## src/rtl/branch_resolve_ctrl_pkg.sv

```systemverilog
// Shared constants, state encoding and immediate decoders for the EX-stage
// control-transfer resolution controller.
package branch_resolve_ctrl_pkg;

    localparam logic [6:0] OPC_BRANCH = 7'b1100011;
    localparam logic [6:0] OPC_JAL    = 7'b1101111;
    localparam logic [6:0] OPC_JALR   = 7'b1100111;

    localparam logic [2:0] F3_BEQ  = 3'b000;
    localparam logic [2:0] F3_BNE  = 3'b001;
    localparam logic [2:0] F3_BLT  = 3'b100;
    localparam logic [2:0] F3_BGE  = 3'b101;
    localparam logic [2:0] F3_BLTU = 3'b110;
    localparam logic [2:0] F3_BGEU = 3'b111;

    typedef enum logic {
        S_IDLE = 1'b0,
        S_HOLD = 1'b1
    } state_e;

    function automatic logic [31:0] imm_b(input logic [31:0] inst);
        return {{20{inst[31]}}, inst[7], inst[30:25], inst[11:8], 1'b0};
    endfunction

    function automatic logic [31:0] imm_j(input logic [31:0] inst);
        return {{12{inst[31]}}, inst[19:12], inst[20], inst[30:21], 1'b0};
    endfunction

    function automatic logic [31:0] imm_i(input logic [31:0] inst);
        return {{21{inst[31]}}, inst[30:20]};
    endfunction

endpackage

```

## src/rtl/branch_cmp_unit.sv

```systemverilog
// Combinational branch condition evaluator: equality and signed/unsigned
// less-than, selected by funct3.
module branch_cmp_unit
    import branch_resolve_ctrl_pkg::*;
#(
    parameter int XLEN = 32
) (
    input  logic [2:0]      funct3,
    input  logic [XLEN-1:0] a,
    input  logic [XLEN-1:0] b,
    output logic            taken
);

    logic eq_s;
    logic lt_s;
    logic ltu_s;

    assign eq_s  = (a == b);
    assign lt_s  = ($signed(a) < $signed(b));
    assign ltu_s = (a < b);

    // Select the branch condition; reserved funct3 codes are never taken
    always_comb begin
        taken = 1'b0;
        case (funct3)
            F3_BEQ:  taken = eq_s;
            F3_BNE:  taken = ~eq_s;
            F3_BLT:  taken = lt_s;
            F3_BGE:  taken = ~lt_s;
            F3_BLTU: taken = ltu_s;
            F3_BGEU: taken = ~ltu_s;
            default: taken = 1'b0;
        endcase
    end

endmodule

```

## src/rtl/branch_resolve_ctrl.sv

```systemverilog
// EX-stage branch/JAL/JALR resolution: redirects fetch on misprediction and
// flags misaligned targets. Counters are built only with BRANCH_STATS_EN.
module branch_resolve_ctrl
    import branch_resolve_ctrl_pkg::*;
#(
    parameter int XLEN  = 32,
    parameter int CNT_W = 32
) (
    input  logic             clk,
    input  logic             rst_n,
    input  logic             ex_valid,
    output logic             ex_ready,
    input  logic [31:0]      ex_inst,
    input  logic [XLEN-1:0]  ex_pc,
    input  logic [XLEN-1:0]  rs1_data,
    input  logic [XLEN-1:0]  rs2_data,
    input  logic             pred_taken,
    input  logic [XLEN-1:0]  pred_target,
    output logic             redirect_valid,
    input  logic             redirect_ready,
    output logic [XLEN-1:0]  redirect_pc,
    output logic             flush,
    output logic             misalign_excp,
    output logic [CNT_W-1:0] stat_branches,
    output logic [CNT_W-1:0] stat_mispred
);

    state_e          state_q, state_d;
    logic            redirect_valid_q, redirect_valid_d;
    logic [XLEN-1:0] redirect_pc_q, redirect_pc_d;
    logic            flush_q, flush_d;
    logic            misalign_q, misalign_d;

    logic            is_cti_s;
    logic            cmp_taken_s;
    logic            taken_s;
    logic [XLEN-1:0] target_s;
    logic [XLEN-1:0] seq_pc_s;
    logic [XLEN-1:0] actual_next_s;
    logic [XLEN-1:0] pred_next_s;
    logic            accept_s;
    logic            misalign_s;
    logic            mispred_s;

    branch_cmp_unit #(.XLEN(XLEN)) u_cmp (
        .funct3 (ex_inst[14:12]),
        .a      (rs1_data),
        .b      (rs2_data),
        .taken  (cmp_taken_s)
    );

    // Decode the control transfer and form its target
    always_comb begin
        is_cti_s = 1'b0;
        taken_s  = 1'b0;
        target_s = ex_pc + imm_b(ex_inst);
        case (ex_inst[6:0])
            OPC_BRANCH: begin
                is_cti_s = 1'b1;
                taken_s  = cmp_taken_s;
                target_s = ex_pc + imm_b(ex_inst);
            end
            OPC_JAL: begin
                is_cti_s = 1'b1;
                taken_s  = 1'b1;
                target_s = ex_pc + imm_j(ex_inst);
            end
            OPC_JALR: begin
                is_cti_s = 1'b1;
                taken_s  = 1'b1;
                target_s = (rs1_data + imm_i(ex_inst)) & ~32'd1;
            end
            default: begin
                is_cti_s = 1'b0;
                taken_s  = 1'b0;
            end
        endcase
    end

    assign ex_ready      = (state_q == S_IDLE);
    assign seq_pc_s      = ex_pc + 32'd4;
    assign actual_next_s = taken_s ? target_s : seq_pc_s;
    assign pred_next_s   = pred_taken ? pred_target : seq_pc_s;
    assign accept_s      = ex_valid & ex_ready & is_cti_s;
    assign misalign_s    = taken_s & target_s[1];
    assign mispred_s     = (actual_next_s != pred_next_s);

    // Next-state and registered-output logic of the redirect FSM
    always_comb begin
        state_d          = state_q;
        redirect_valid_d = redirect_valid_q;
        redirect_pc_d    = redirect_pc_q;
        flush_d          = 1'b0;
        misalign_d       = 1'b0;
        case (state_q)
            S_IDLE: begin
                if (accept_s && misalign_s) begin
                    flush_d    = 1'b1;
                    misalign_d = 1'b1;
                end else if (accept_s && mispred_s) begin
                    redirect_valid_d = 1'b1;
                    redirect_pc_d    = actual_next_s;
                    flush_d          = 1'b1;
                    state_d          = S_HOLD;
                end else begin
                    state_d = S_IDLE;
                end
            end
            S_HOLD: begin
                if (redirect_ready && redirect_valid_q) begin
                    redirect_valid_d = 1'b0;
                    state_d          = S_IDLE;
                end else begin
                    state_d = S_HOLD;
                end
            end
            default: begin
                state_d          = S_IDLE;
                redirect_valid_d = 1'b0;
            end
        endcase
    end

    // FSM state and output registers
    always_ff @(posedge clk or negedge rst_n) begin
        if (!rst_n) begin
            state_q          <= S_IDLE;
            redirect_valid_q <= 1'b0;
            redirect_pc_q    <= {XLEN{1'b0}};
            flush_q          <= 1'b0;
            misalign_q       <= 1'b0;
        end else begin
            state_q          <= state_d;
            redirect_valid_q <= redirect_valid_d;
            redirect_pc_q    <= redirect_pc_d;
            flush_q          <= flush_d;
            misalign_q       <= misalign_d;
        end
    end

    assign redirect_valid = redirect_valid_q;
    assign redirect_pc    = redirect_pc_q;
    assign flush          = flush_q;
    assign misalign_excp  = misalign_q;

`ifdef BRANCH_STATS_EN
    logic [CNT_W-1:0] branches_q, branches_d;
    logic [CNT_W-1:0] mispred_q, mispred_d;

    // Saturating counters: misaligned transfers count as resolved, not mispredicted
    always_comb begin
        branches_d = branches_q;
        mispred_d  = mispred_q;
        if (accept_s && (branches_q != {CNT_W{1'b1}})) begin
            branches_d = branches_q + {{(CNT_W-1){1'b0}}, 1'b1};
        end else begin
            branches_d = branches_q;
        end
        if (accept_s && !misalign_s && mispred_s && (mispred_q != {CNT_W{1'b1}})) begin
            mispred_d = mispred_q + {{(CNT_W-1){1'b0}}, 1'b1};
        end else begin
            mispred_d = mispred_q;
        end
    end

    // Statistics counter registers
    always_ff @(posedge clk or negedge rst_n) begin
        if (!rst_n) begin
            branches_q <= {CNT_W{1'b0}};
            mispred_q  <= {CNT_W{1'b0}};
        end else begin
            branches_q <= branches_d;
            mispred_q  <= mispred_d;
        end
    end

    assign stat_branches = branches_q;
    assign stat_mispred  = mispred_q;
`else
    assign stat_branches = {CNT_W{1'b0}};
    assign stat_mispred  = {CNT_W{1'b0}};
`endif

endmodule

```

## config.mk

```make
export PLATFORM = asap7
export DESIGN_NAME = branch_resolve_ctrl
export DESIGN_NICKNAME = d
export VERILOG_FILES = /design/src/rtl/branch_resolve_ctrl_pkg.sv /design/src/rtl/branch_cmp_unit.sv /design/src/rtl/branch_resolve_ctrl.sv
export SDC_FILE = /design/constraint.sdc
export NUM_CORES = 1
export LEC_CHECK = 0
export CAP_MARGIN = 5
export CORE_ASPECT_RATIO = 2
export CORE_UTILIZATION = 55
export CORNER = WC
export CTS_BUF_LIST = BUFx2_ASAP7_75t_R
export CTS_CLUSTER_DIAMETER = 30
export CTS_CLUSTER_SIZE = 30
export DETAILED_ROUTE_END_ITERATION = 8
export DONT_BUFFER_PORTS = 1
export PLACE_DENSITY = 0.73
export SLEW_MARGIN = 10
export SYNTH_ARGS = -nofsm -noshare
export SYNTH_HDL_FRONTEND = slang
export SYNTH_SLANG_ARGS = --single-unit
```

## constraint.sdc

```tcl
# times in ps, capacitances in fF
create_clock -name clk -period 1494 [get_ports clk]
set_input_delay 149.4 -clock clk [delete_from_list [all_inputs] [get_ports clk]]
set_output_delay 149.4 -clock clk [all_outputs]
set_load 1 [all_outputs]
```

==> results of run 1 <==
[flip-flops by register name, indices dropped and copies added, names as in the netlist]
signal and count:
flush 1, misalign_excp 1, redirect_pc 32, redirect_valid 1, state_q 1
[final timing paths]
kind,to,from,depth (start not counted)
setup / recovery,redirect_pc[1],ex_inst[2],20
hold / removal,redirect_pc[6],rst_n,0
setup reg to reg,redirect_pc[1],state_q,4
hold reg to reg,redirect_pc[28],redirect_pc[28],1
max in group asynchronous,redirect_pc[31],rst_n,0
min in group clk,redirect_valid,redirect_ready,1
[critical path, delay by kind of cell]
family	cells	cell delay (ps)
AOI/OAI and AO/OA	6	310
xor gates and xnor gates	3	149
adders and majority gates	1	49
buffers and inverters	1	32
and+or+nand+nor	9	631
[through the flow]
stage               utilization  total power, uW
finish                    0.545              125
global route              0.545              130
CTS                       0.545              125
detailed placement        0.543              115
global placement          0.543              114
floorplan                     -              117
[logic make-up after synthesis]
logic type / Yosys count / share of synthesized area
compound gates: 422 / 0.294
xor+xnor: 208 / 0.195
fa+ha+maj: 33 / 0.0262
buf+inv: 315 / 0.114
flops: 36 / 0.0798
other cells: 2 / 0.000512
simple gates: 524 / 0.290
[area by class of cell]
class                      count  share of cell area
sequential                    36              0.0812
timing repair buffer           9             0.00520
clock inverter                 1            0.000347
tie                          100              0.0260
multi-input combinational   1187               0.819
clock buffer                   6             0.00260
tap                          184              0.0319
inverter                     130              0.0339
[per-layer routing]
| layer | up-vias | global-route usage |
|---|---|---|
| M7 | - | 0 |
| M6 | 0 | 0 |
| M5 | 0 | 0.0313 |
| M4 | 172 | 0.0540 |
| M3 | 1082 | 0.282 |
| M2 | 7403 | 0.250 |
| M1 | 5136 | - |
[cells in the final DEF (no fill, tap or decap), types with 36 or more instances in the layout]
master and count:
AO21x1 132, INVx1 129, XNOR2x2 129, AND2x2 102, AND3x1 87, NAND2x1 78, XOR2x2 77, OA21x2 66
TIELOx1 64, AND4x1 53, NOR2x1 46, OR3x1 40, OA211x2 39, DFFASRHQNx1 36, TIEHIx1 36
[power by group]
| group | internal (uW) | total, uW | switching, uW |
|---|---|---|---|
| logic | 47.3 | 87.3 | 38.4 |
| registers | 24.9 | 27.8 | 2.86 |
| clock network | 3.33 | 10.2 | 6.87 |
| total | 75.5 | 125 | 48.2 |
==> results.md, run 1 <==
Logic synthesis:
- Among all flip-flop cells after synthesis, the most frequent one is DFFASRHQNx1.
- The top-area cell type share of the netlist area is 0.121.
- Among all cell types in the netlist, the one instantiated most often is BUFx2.
- The total of flip-flops plus latches after synthesis is 36.
- Sorting the synthesized cells by how often they occur yields BUFx2, AO21x1, INVx1, XNOR2x2, AND2x2.
- The count of unique library cells instantiated by Yosys is 51.
- The post-synthesis instance area is 171 um^2.
- Summed over all instances, the cell type with the most area after synthesis is XNOR2x2.
- In the post-synthesis netlist, the biggest area contributors are XNOR2x2, DFFASRHQNx1, BUFx2.
- Synthesis produced 1540 cells.
- The share of the Yosys chip area taken by registers is 0.0798.
- The synthesis warning total is 1.
- For this run, asynchronously set or reset flops after synthesis account for 1.00.
- Dividing the synthesized area by the synthesized cell count gives 0.111 um^2.

Detailed routing:
- The DRC violation count after routing is 0.
- The final routed wire length divided by cell count is 2.62 um.
- For this block, the initial DRC count from the detailed router was 427.
- The detailed router used layers up to and including M5.
- The routed length on M3 is 2240 um.
- The pre-antenna-repair detailed-routing pass consisted of 4 iterations.
- The via density per instance is 8.34.
- The final antenna-violating net count is 0.
- For this block, wires on M2 add up to 1330 um.
- The wire length on M4 is 562 um.
- The total wire length is 4330 um.
- The total via count in the routed design is 13793.

Clocking:
- The number of sinks on the clock net is 36.
- The H-tree depth is 2.
- The TritonCTS clock tree is built.
- The number of buffers inserted by post-CTS setup repair is 0.
- Counting the buffers created by CTS gives 5.
- The total of hold buffers inserted after clock tree synthesis is 0.
- Clock-pin slew was measured on the worst setup and hold paths at 49 ps.
- The number of gates resized after CTS was 0.
- The longest clock path from root to sink contains 2 buffers.
- The clock latency of the later-clocked register in the worst-skew pair is 75 ps.
- The tree is rooted in a BUFx2.

Pwr:
- VDD sags by at most 0.446 mV.
- The power density over cell area is 745 nW/um^2.
- The leakage power is 1.66 uW.

Die:
- The die covers 390 um^2.
- The initialized floorplan defines 92 standard-cell rows.
- The floorplan die height is 26.9 um.
- The number of top-level design ports is 265.
- The total area inside the core boundary comes to 309 um^2.
- The initial utilization of the core area, before any placement, comes to 0.554.
- The overall die width is 14.5 um.

Worst setup path:
- The signal on the critical path passes through AND4x1, AND4x1, AND2x2, AO21x1, NAND2x1, FAx1, INVx1, OA211x2, OA21x2, XOR2x2, AO21x1, XNOR2x2, XNOR2x2, OR4x1, AND2x2, OR5x1, OR4x1, OA31x2, NAND2x2, AO32x1.
- The worst setup path is of the in2reg kind.
- The worst setup path is launched from a primary input.
- The setup check on the worst reg-to-reg path leaves a slack of 1007 ps.
- In this run the worst path has a maximum fanout of 34.
- Data on the critical path is required at its endpoint by 1540 ps.
- The arrival time of data at the critical path endpoint is 1338 ps.
- The worst setup path is captured at a flop.
- The largest individual stage delay along the critical path comes from the cell NAND2x2.
- The maximum single-stage delay on the critical path is 128 ps.

Layout:
- The layout has 1725 filler cells.
- In the final layout, the multi-input gates occupy 138 um^2.
- Of the cells placed in the final design, the portion with a size suffix greater than 1 is 0.367.
- The post-layout net count is 1636.
- The antenna diode instance count is 0.
- The flip-flop and latch area is 13.6 um^2.
- After routing the design area is 168 um^2.
- The area overhead of the layout relative to synthesis is -1.65%.
- The final standard cell count with taps included and fillers excluded is 1653.

Hold path:
- The worst hold-check path type is in2async.

Global route:
- Across every metal layer, demand over resource in global routing totals 0.128.
- The global-route wire length before repair is 6510 um.
- Entering global routing, the biggest net connects 94 pins.
- The via count of the first global-routing pass is 12477.
- Global routing finished with a remaining overflow of 0.

Timing:
- Setup repair after global routing left no endpoint under its margin.
- In this run the tightest slew margin relative to its limit is 0.192.
- Based on the critical path, the design can be clocked at up to 0.774 GHz.
- Hold timing on the final database bottoms out at a slack of 29.6 ps.
- The max-slew violation count is 0.
- The clock arrives with 6.72 ps of skew.
- The setup TNS is 0 ps.
- After layout, the worst setup slack is 202 ps.
- The post-route fraction of the period consumed by the critical path is 0.865.
- The count of endpoints failing hold in the final timing report is 0.
- Setup violations remaining at the end of the flow were counted as 0.
- At the pin with the least slew margin, the transition time is 258 ps.
- The time the worst path needs with I/O delays and setup is 1292 ps.

Placement:
- In this run the cell area measured after placement is 168 um^2.
- The final weighted congestion of routability-driven global placement is 0.616.
- Buffers placed on the I/O ports in this run total 0.
- The worst slack after detailed placement is 134 ps.
- The number of placed instances with taps included is 1646.
- The HPWL after detailed placement is 3640 um.

Run:
- The number of violations of the max-capacitance limit is 0.

Status:
- The run finished with clean final reports.
(Power assumes the default switching activity.)
==> run 2: changes to the inputs <==
Settings changed: CORE_UTILIZATION 55 to 50, PLACE_DENSITY 0.73 to 0.68.
==> run 2 against run 1 <==
Compared with the run above: core utilization down 4.6 points; design area barely moved; maximum frequency grew 1.9%; setup slack better by 24 ps; clock power decreased by 13%; critical path depth up 1; register-to-register slack improved by 7 ps; worst hold slack got worse by 0.059 ps; critical endpoint is now redirect_pc[27].
==> results.md, run 2 (synthesis results as in run 1) <==
Pwr:
- For this design the static power due to leakage is 1.66 uW.
- Power spread over the standard cell area amounts to 735 nW/um^2.
- The worst-case IR drop observed on VDD is 0.180 mV.

Worst setup path:
- The maximum fanout count along the critical path is 25.
- The sort of element at the end of the critical path is a flop.
- Data on the critical path arrives at its endpoint at 1338 ps.
- Data on the critical path is required at its endpoint by 1565 ps.
- The kind of launch point of the worst setup path is a primary input.
- The startpoint-to-endpoint class of the critical path is in2reg.

Status:
- The run finished with clean final reports.

Timing:
- Dividing the final minimum period by the clock period gives 0.848.
- The number of setup violations in the final report is 0.
- The time the worst path needs with I/O delays and setup is 1268 ps.
- Setup repair after global routing left no endpoint under its margin.
- The max-slew violation count is 0.
- The worst hold margin is 29.6 ps.
- The worst slew slack as a fraction of its limit is 0.345.
- The maximum clock frequency is 0.789 GHz.
- For the final routed database, the setup TNS stands at 0 ps.
- The count of endpoints failing hold in the final timing report is 0.
- At the pin with the least slew margin, the transition time is 210 ps.
- The final setup skew is 6.99 ps.

Clocking:
- The largest buffer count on any clock path is 2.
- The H-tree depth is 2.
- The number of gates resized after cts is 0.
- Buffers inserted during clock tree synthesis total 5.
- CTS saw 36 sinks.
- The number of buffers inserted by post-CTS setup repair is 0.
- For the worst-skew pair, the clock arrives at the later sink with an insertion delay of 80 ps.
- The total of hold buffers inserted after clock tree synthesis is 0.
- TritonCTS built the clock tree.
- The root buffer cell chosen for the clock tree is BUFx2.
- The clock-pin transition on the worst setup and hold timing paths is 41 ps.

Layout:
- Leaving out fill and tap cells, the most frequent cell in the layout is AO21x1.
- The fraction of final layout cells with drive strength greater than 1 is 0.366.
- The post-layout net count is 1637.
- The register with the most flip-flops in the layout has 32 of them.
- After filler insertion, the fill cell instance count of the layout stands at 1982.
- In the layout the commonest cells are AO21x1, INVx1, XNOR2x2.
- The repair_antennas step left the layout with diodes totalling 0.
- The area growth from synthesis to layout is -1.57%.

Placement:
- During placement, the flow inserted port buffers numbering 0.
- Summed over all nets, the half-perimeter wirelength after detailed placement is 3800 um.
- Routability-driven placement finished with a final weighted congestion of 0.594.

Global route:
- The maximum number of pins on one net before global-route repair is 94.
- The routing usage on M3 is 0.288.
- Summed over all layers, the global routing overflow is 0.
- The global routing usage summed across all routing layers is 0.120.
- The global routing usage on M4 is 0.0512.
- The first global-routing pass estimated 6510 um of wire.
- The via count of the first global-routing pass came to 12446.
- For this run, global-route usage on M2 was measured as 0.202.
- M3 is the most crowded layer.

Detailed routing:
- The total via count in the routed design is 13248.
- Detailed routing placed a total of 2450 um of wire on M3.
- The number of detailed-route iterations in the first pass is 5.
- In the final routing, the length of wire on M2 measures 1240 um.
- The final antenna-violating net count is 0.
- The number of design-rule violations left by the first detailed-router iteration is 294.
- Dividing the detail-routed wire length by the instance count gives 2.67 um.
- The via density per instance is 7.98.
- The DRC violation count after routing is 0.
- The wire length on M4 is 547 um.
- After detailed routing, the total wire length is 4420 um.

Hold path:
- The worst hold-check path type is in2async.

Die:
- The effective utilization at floorplan is 0.507.
- The number of top-level design ports is 265.
- Row generation in the floorplan step produced 96 rows.
- The floorplan step defined a die boundary enclosing 424 um^2.
- The floorplan die height is 28.1 um.
- The area of the core is 337 um^2.
- The overall die width is 15.1 um.

Run:
- The number of violations of the max-capacitance limit is 0.
## run 2: layout make-up
class	instances	area (um^2)	share of cell area
sequential	36	13.6	0.0811
inverter	130	5.70	0.0339
timing repair buffer	10	0.904	0.00537
tap	192	5.60	0.0333
multi-input combinational	1187	138	0.818
tie	100	4.37	0.0260
clock buffer	5	0.365	0.00217
## run 2: worst max-delay path: stages
cell and delay (ps):
AND4x1 85, AND4x1 116, AND2x2 55, AO21x1 37
NAND2x1 27, FAx1 49, INVx1 32, OA211x2 55
OA21x2 39, XOR2x2 48, AO21x1 29, XNOR2x2 59
XNOR2x2 42, OR4x1 59, AND2x2 36, OR5x1 69
OR4x1 56, OA31x2 69, NAND2x2 98, BUFx2 91
AOI21x1 25
## run 2: worst paths after layout
| path | cells after the start | start | to | slack, ps |
|---|---|---|---|---|
| worst max-delay path | 21 | ex_inst[2] | redirect_pc[27] | 226 |
| min in group clk | 1 | redirect_ready | redirect_valid | 50 |
| worst min-delay path | 0 | rst_n | redirect_pc[3] | 30 |
| worst min register to register | 1 | redirect_pc[0] | redirect_pc[0] | 83 |
| worst max register to register | 5 | state_q | redirect_pc[27] | 1014 |
| max in group asynchronous | 0 | rst_n | redirect_pc[22] | 1437 |
## run 2: through the flow
| stage | power (uW) | cells | util | cell area (um^2) | setup slack [ps] |
|---|---|---|---|---|---|
| after floorplan | 117 | 1638 | - | 175 | 290 |
| after global placement | 114 | 1655 | 0.498 | 168 | 168 |
| after detailed placement | 115 | 1655 | 0.498 | 168 | 151 |
| after CTS | 123 | 1660 | 0.499 | 168 | 238 |
| after global routing | 128 | 1660 | 0.499 | 168 | 199 |
| final | 124 | 1660 | 0.499 | 168 | 226 |
## run 2: where the power goes
group / internal (uW) / switching [uW] / total (uW)
clock network: 2.68 / 6.23 / 8.91
registers: 24.9 / 2.80 / 27.8
logic: 47.2 / 38.2 / 87.0
## run 2: metal layers
layer,vias to the layer above,part of all wire
M7,-,0
M6,0,0
M5,0,0.042
M4,100,0.12
M3,806,0.55
M2,7205,0.28
M1,5137,-
==> run 3: changes to the inputs <==
Settings changed: PLACE_DENSITY 0.68 to 0.7.
Clock period 1494 ps to 1160 ps, I/O delays scaled along.
==> run 3 against run 2 <==
Compared with the run above: non-clock buffer count up 17; power up 31%; sequential power up 28%; first-iteration DRC count down 2.7%; critical path type unchanged; largest power group unchanged.
==> results.md, run 3 (synthesis results as in run 1) <==
Timing:
- Counting I/O delays and the setup requirement, the final critical path takes 1067 ps.
- The number of setup violations in the final report is 0.
- Adding up every negative setup slack in the final design gives 0 ps.
- The final setup slack of the worst path is 93.0 ps.
- Setup repair after global routing left no endpoint under its margin.
- The count of endpoints failing hold in the final timing report is 0.
- The max-slew violation count was 0.
- The clock arrives with 7.04 ps of skew.
- Of the available clock period, the critical path in the final layout requires 0.920.
- The worst slew slack as a fraction of its limit is 0.299.
- The maximum clock frequency is 0.937 GHz.
- The transition time at the pin with the least slew margin is 224 ps.

Global route:
- The maximum number of pins on one net before global-route repair is 94.
- The global-route wire length before repair is 6690 um.
- The global routing usage summed across all routing layers is 0.124.
- The remaining global-route overflow is 0.
- The via count of the first global-routing pass was 12607.

Detailed routing:
- The total wire length is 4520 um.
- The total via count in the routed design is 13327.
- The count of nets left with antenna violations once routing finished came out at 0.
- The first detailed-routing pass took 4 iterations.
- In this run, the number of DRC markers left after iteration 0 of detailed routing was 286.
- The final routed wire length divided by cell count is 2.69 um.
- In the routed layout, each cell is associated on average with a via count of 7.94.
- In the routed design, unresolved DRC markers number 0.

Clocking:
- TritonCTS built the clock tree.
- Buffers inserted to repair hold after CTS numbered 1.
- Post-CTS timing repair inserted 0 buffers for setup.
- CTS built an H-tree with a depth of 2.
- The later pin in the worst-skew pair is clocked with a latency of 78 ps.
- Clock-pin slew was measured on the worst setup and hold paths at 47 ps.
- For this design, the sink count on the clock tree is 36.
- The number of gates resized after cts is 0.
- The clock passes through at most 2 buffers.
- The clock root buffer master is BUFx2.
- The number of CTS-inserted buffers is 5.

Worst setup path:
- The maximum fanout count along the critical path is 16.
- The critical path data required time is 1208 ps.
- For the worst setup path, the data arrival time is 1115 ps.
- The worst setup path is launched from a primary input.
- The sort of element at the end of the critical path is a flop.
- The setup path with the least slack is of type in2reg.

Layout:
- Counting the fill cells in the layout gives 1932.
- Leaving out fill and tap cells, the most frequent cell in the layout is AO21x1.
- The post-layout net count is 1654.
- The antenna diode instance count is 0.
- The fraction of final layout cells with drive strength greater than 1 is 0.375.
- The register with the most flip-flops in the layout has 32 of them.
- The multi-input combinational cell area is 138 um^2.
- Across the whole layout, storage elements account for 13.6 um^2.
- The library cells used most frequently in the layout, excluding fill and tap cells, are AO21x1, INVx1, XNOR2x2.
- From synthesis to final layout, the design area changed by -0.631%.

Run:
- The number of violations of the max-capacitance limit is 0.

Die:
- The floorplan die height is 28.1 um.
- For this design the top-level I/O count stands at 265.
- The overall die width is 15.1 um.
- The initial utilization of the core area, before any placement, comes to 0.507.
- The die covers 424 um^2.
- The area of the core is 337 um^2.
- In this run the core area contains 96 standard-cell rows.

Placement:
- Timing analysis after detailed placement gives a worst setup slack of 17.3 ps.
- Routability-driven placement finished with a final weighted congestion of 0.623.
- The placed wire-length estimate is 3880 um.
- The count of buffers added on input and output ports is 0.

Status:
- The flow ran to the end, and the final reports show no timing, DRC or antenna violations.

Pwr:
- Summed over all cells, the static leakage comes to 1.69 uW.
- VDD sags by at most 0.257 mV.
- Dividing total power by cell area gives a power density of 951 nW/um^2.

Hold path:
- In this run the worst hold path is classified as in2reg.
-- run 3: cell count changes in the layout (fill, tap and decap cells not counted), sizes merged --
cell  previous run  this run
BUF             15        32
INV            130       132
-- run 3: layer usage --
| layer | share of wire | vias to the layer above | wire length, um | track usage |
|---|---|---|---|---|
| M2 | 0.28 | 7255 | 1280 | 0.206 |
| M3 | 0.55 | 784 | 2490 | 0.297 |
| M6 | 0 | 0 | 0 | 0 |
| M5 | 0.042 | 0 | 189 | 0.0344 |
| M7 | 0 | - | 0 | 0 |
| M4 | 0.12 | 116 | 551 | 0.0550 |
| M1 | - | 5172 | - | - |
-- run 3: metrics by stage --
| step | cell area, um^2 | cells | utilization | power (uW) | hold slack (ps) |
|---|---|---|---|---|---|
| 6_report | 170 | 1679 | 0.504 | 162 | 16.8 |
| 5_1_grt | 170 | 1679 | 0.504 | 168 | 9.87 |
| 4_1_cts | 170 | 1679 | 0.504 | 161 | 14.4 |
| 3_5_place_dp | 169 | 1671 | 0.502 | 148 | 84.8 |
| 3_3_place_gp | 169 | 1671 | 0.502 | 147 | 84.4 |
| 2_1_floorplan | 175 | 1638 | - | 150 | 80.7 |
-- run 3: worst max-delay path, cell delays in order --
cell,delay [ps]
NAND2x1,14
OR5x1,82
BUFx2,79
AOI211x1,60
OR4x1,77
OR5x1,78
AO21x1,36
OA211x2,63
OA22x2,46
XNOR2x2,39
OA21x2,37
AOI22x1,27
XNOR2x2,63
OR5x1,84
OA31x2,52
BUFx2,59
OA211x2,74
AOI21x1,20
-- run 3: path summary, 6_finish.rpt --
| check | startpoint | to | slack, ps | cells after the start |
|---|---|---|---|---|
| setup / recovery | ex_inst[1] | redirect_pc[0] | 93 | 18 |
| hold / removal | redirect_ready | redirect_valid | 17 | 1 |
| setup reg to reg | state_q | redirect_pc[21] | 750 | 5 |
| hold reg to reg | redirect_pc[0] | redirect_pc[0] | 82 | 1 |
| max in group asynchronous | rst_n | redirect_pc[31] | 1036 | 1 |
| min in group asynchronous | rst_n | redirect_pc[9] | 71 | 1 |
-- run 3: cell type report --
cell class,instances,area share
Timing Repair Buffer,27,0.0141
Tie cell,100,0.0257
Clock buffer,5,0.00215
Sequential cell,36,0.0803
Multi-Input combinational cell,1187,0.810
Inverter,130,0.0336
Tap cell,192,0.0330
Clock inverter,2,0.000687
-- run 3: power breakdown --
part	switching, uW	internal, uW
clock network	9.19	3.81
registers	3.52	32.1
logic	50.0	61.3
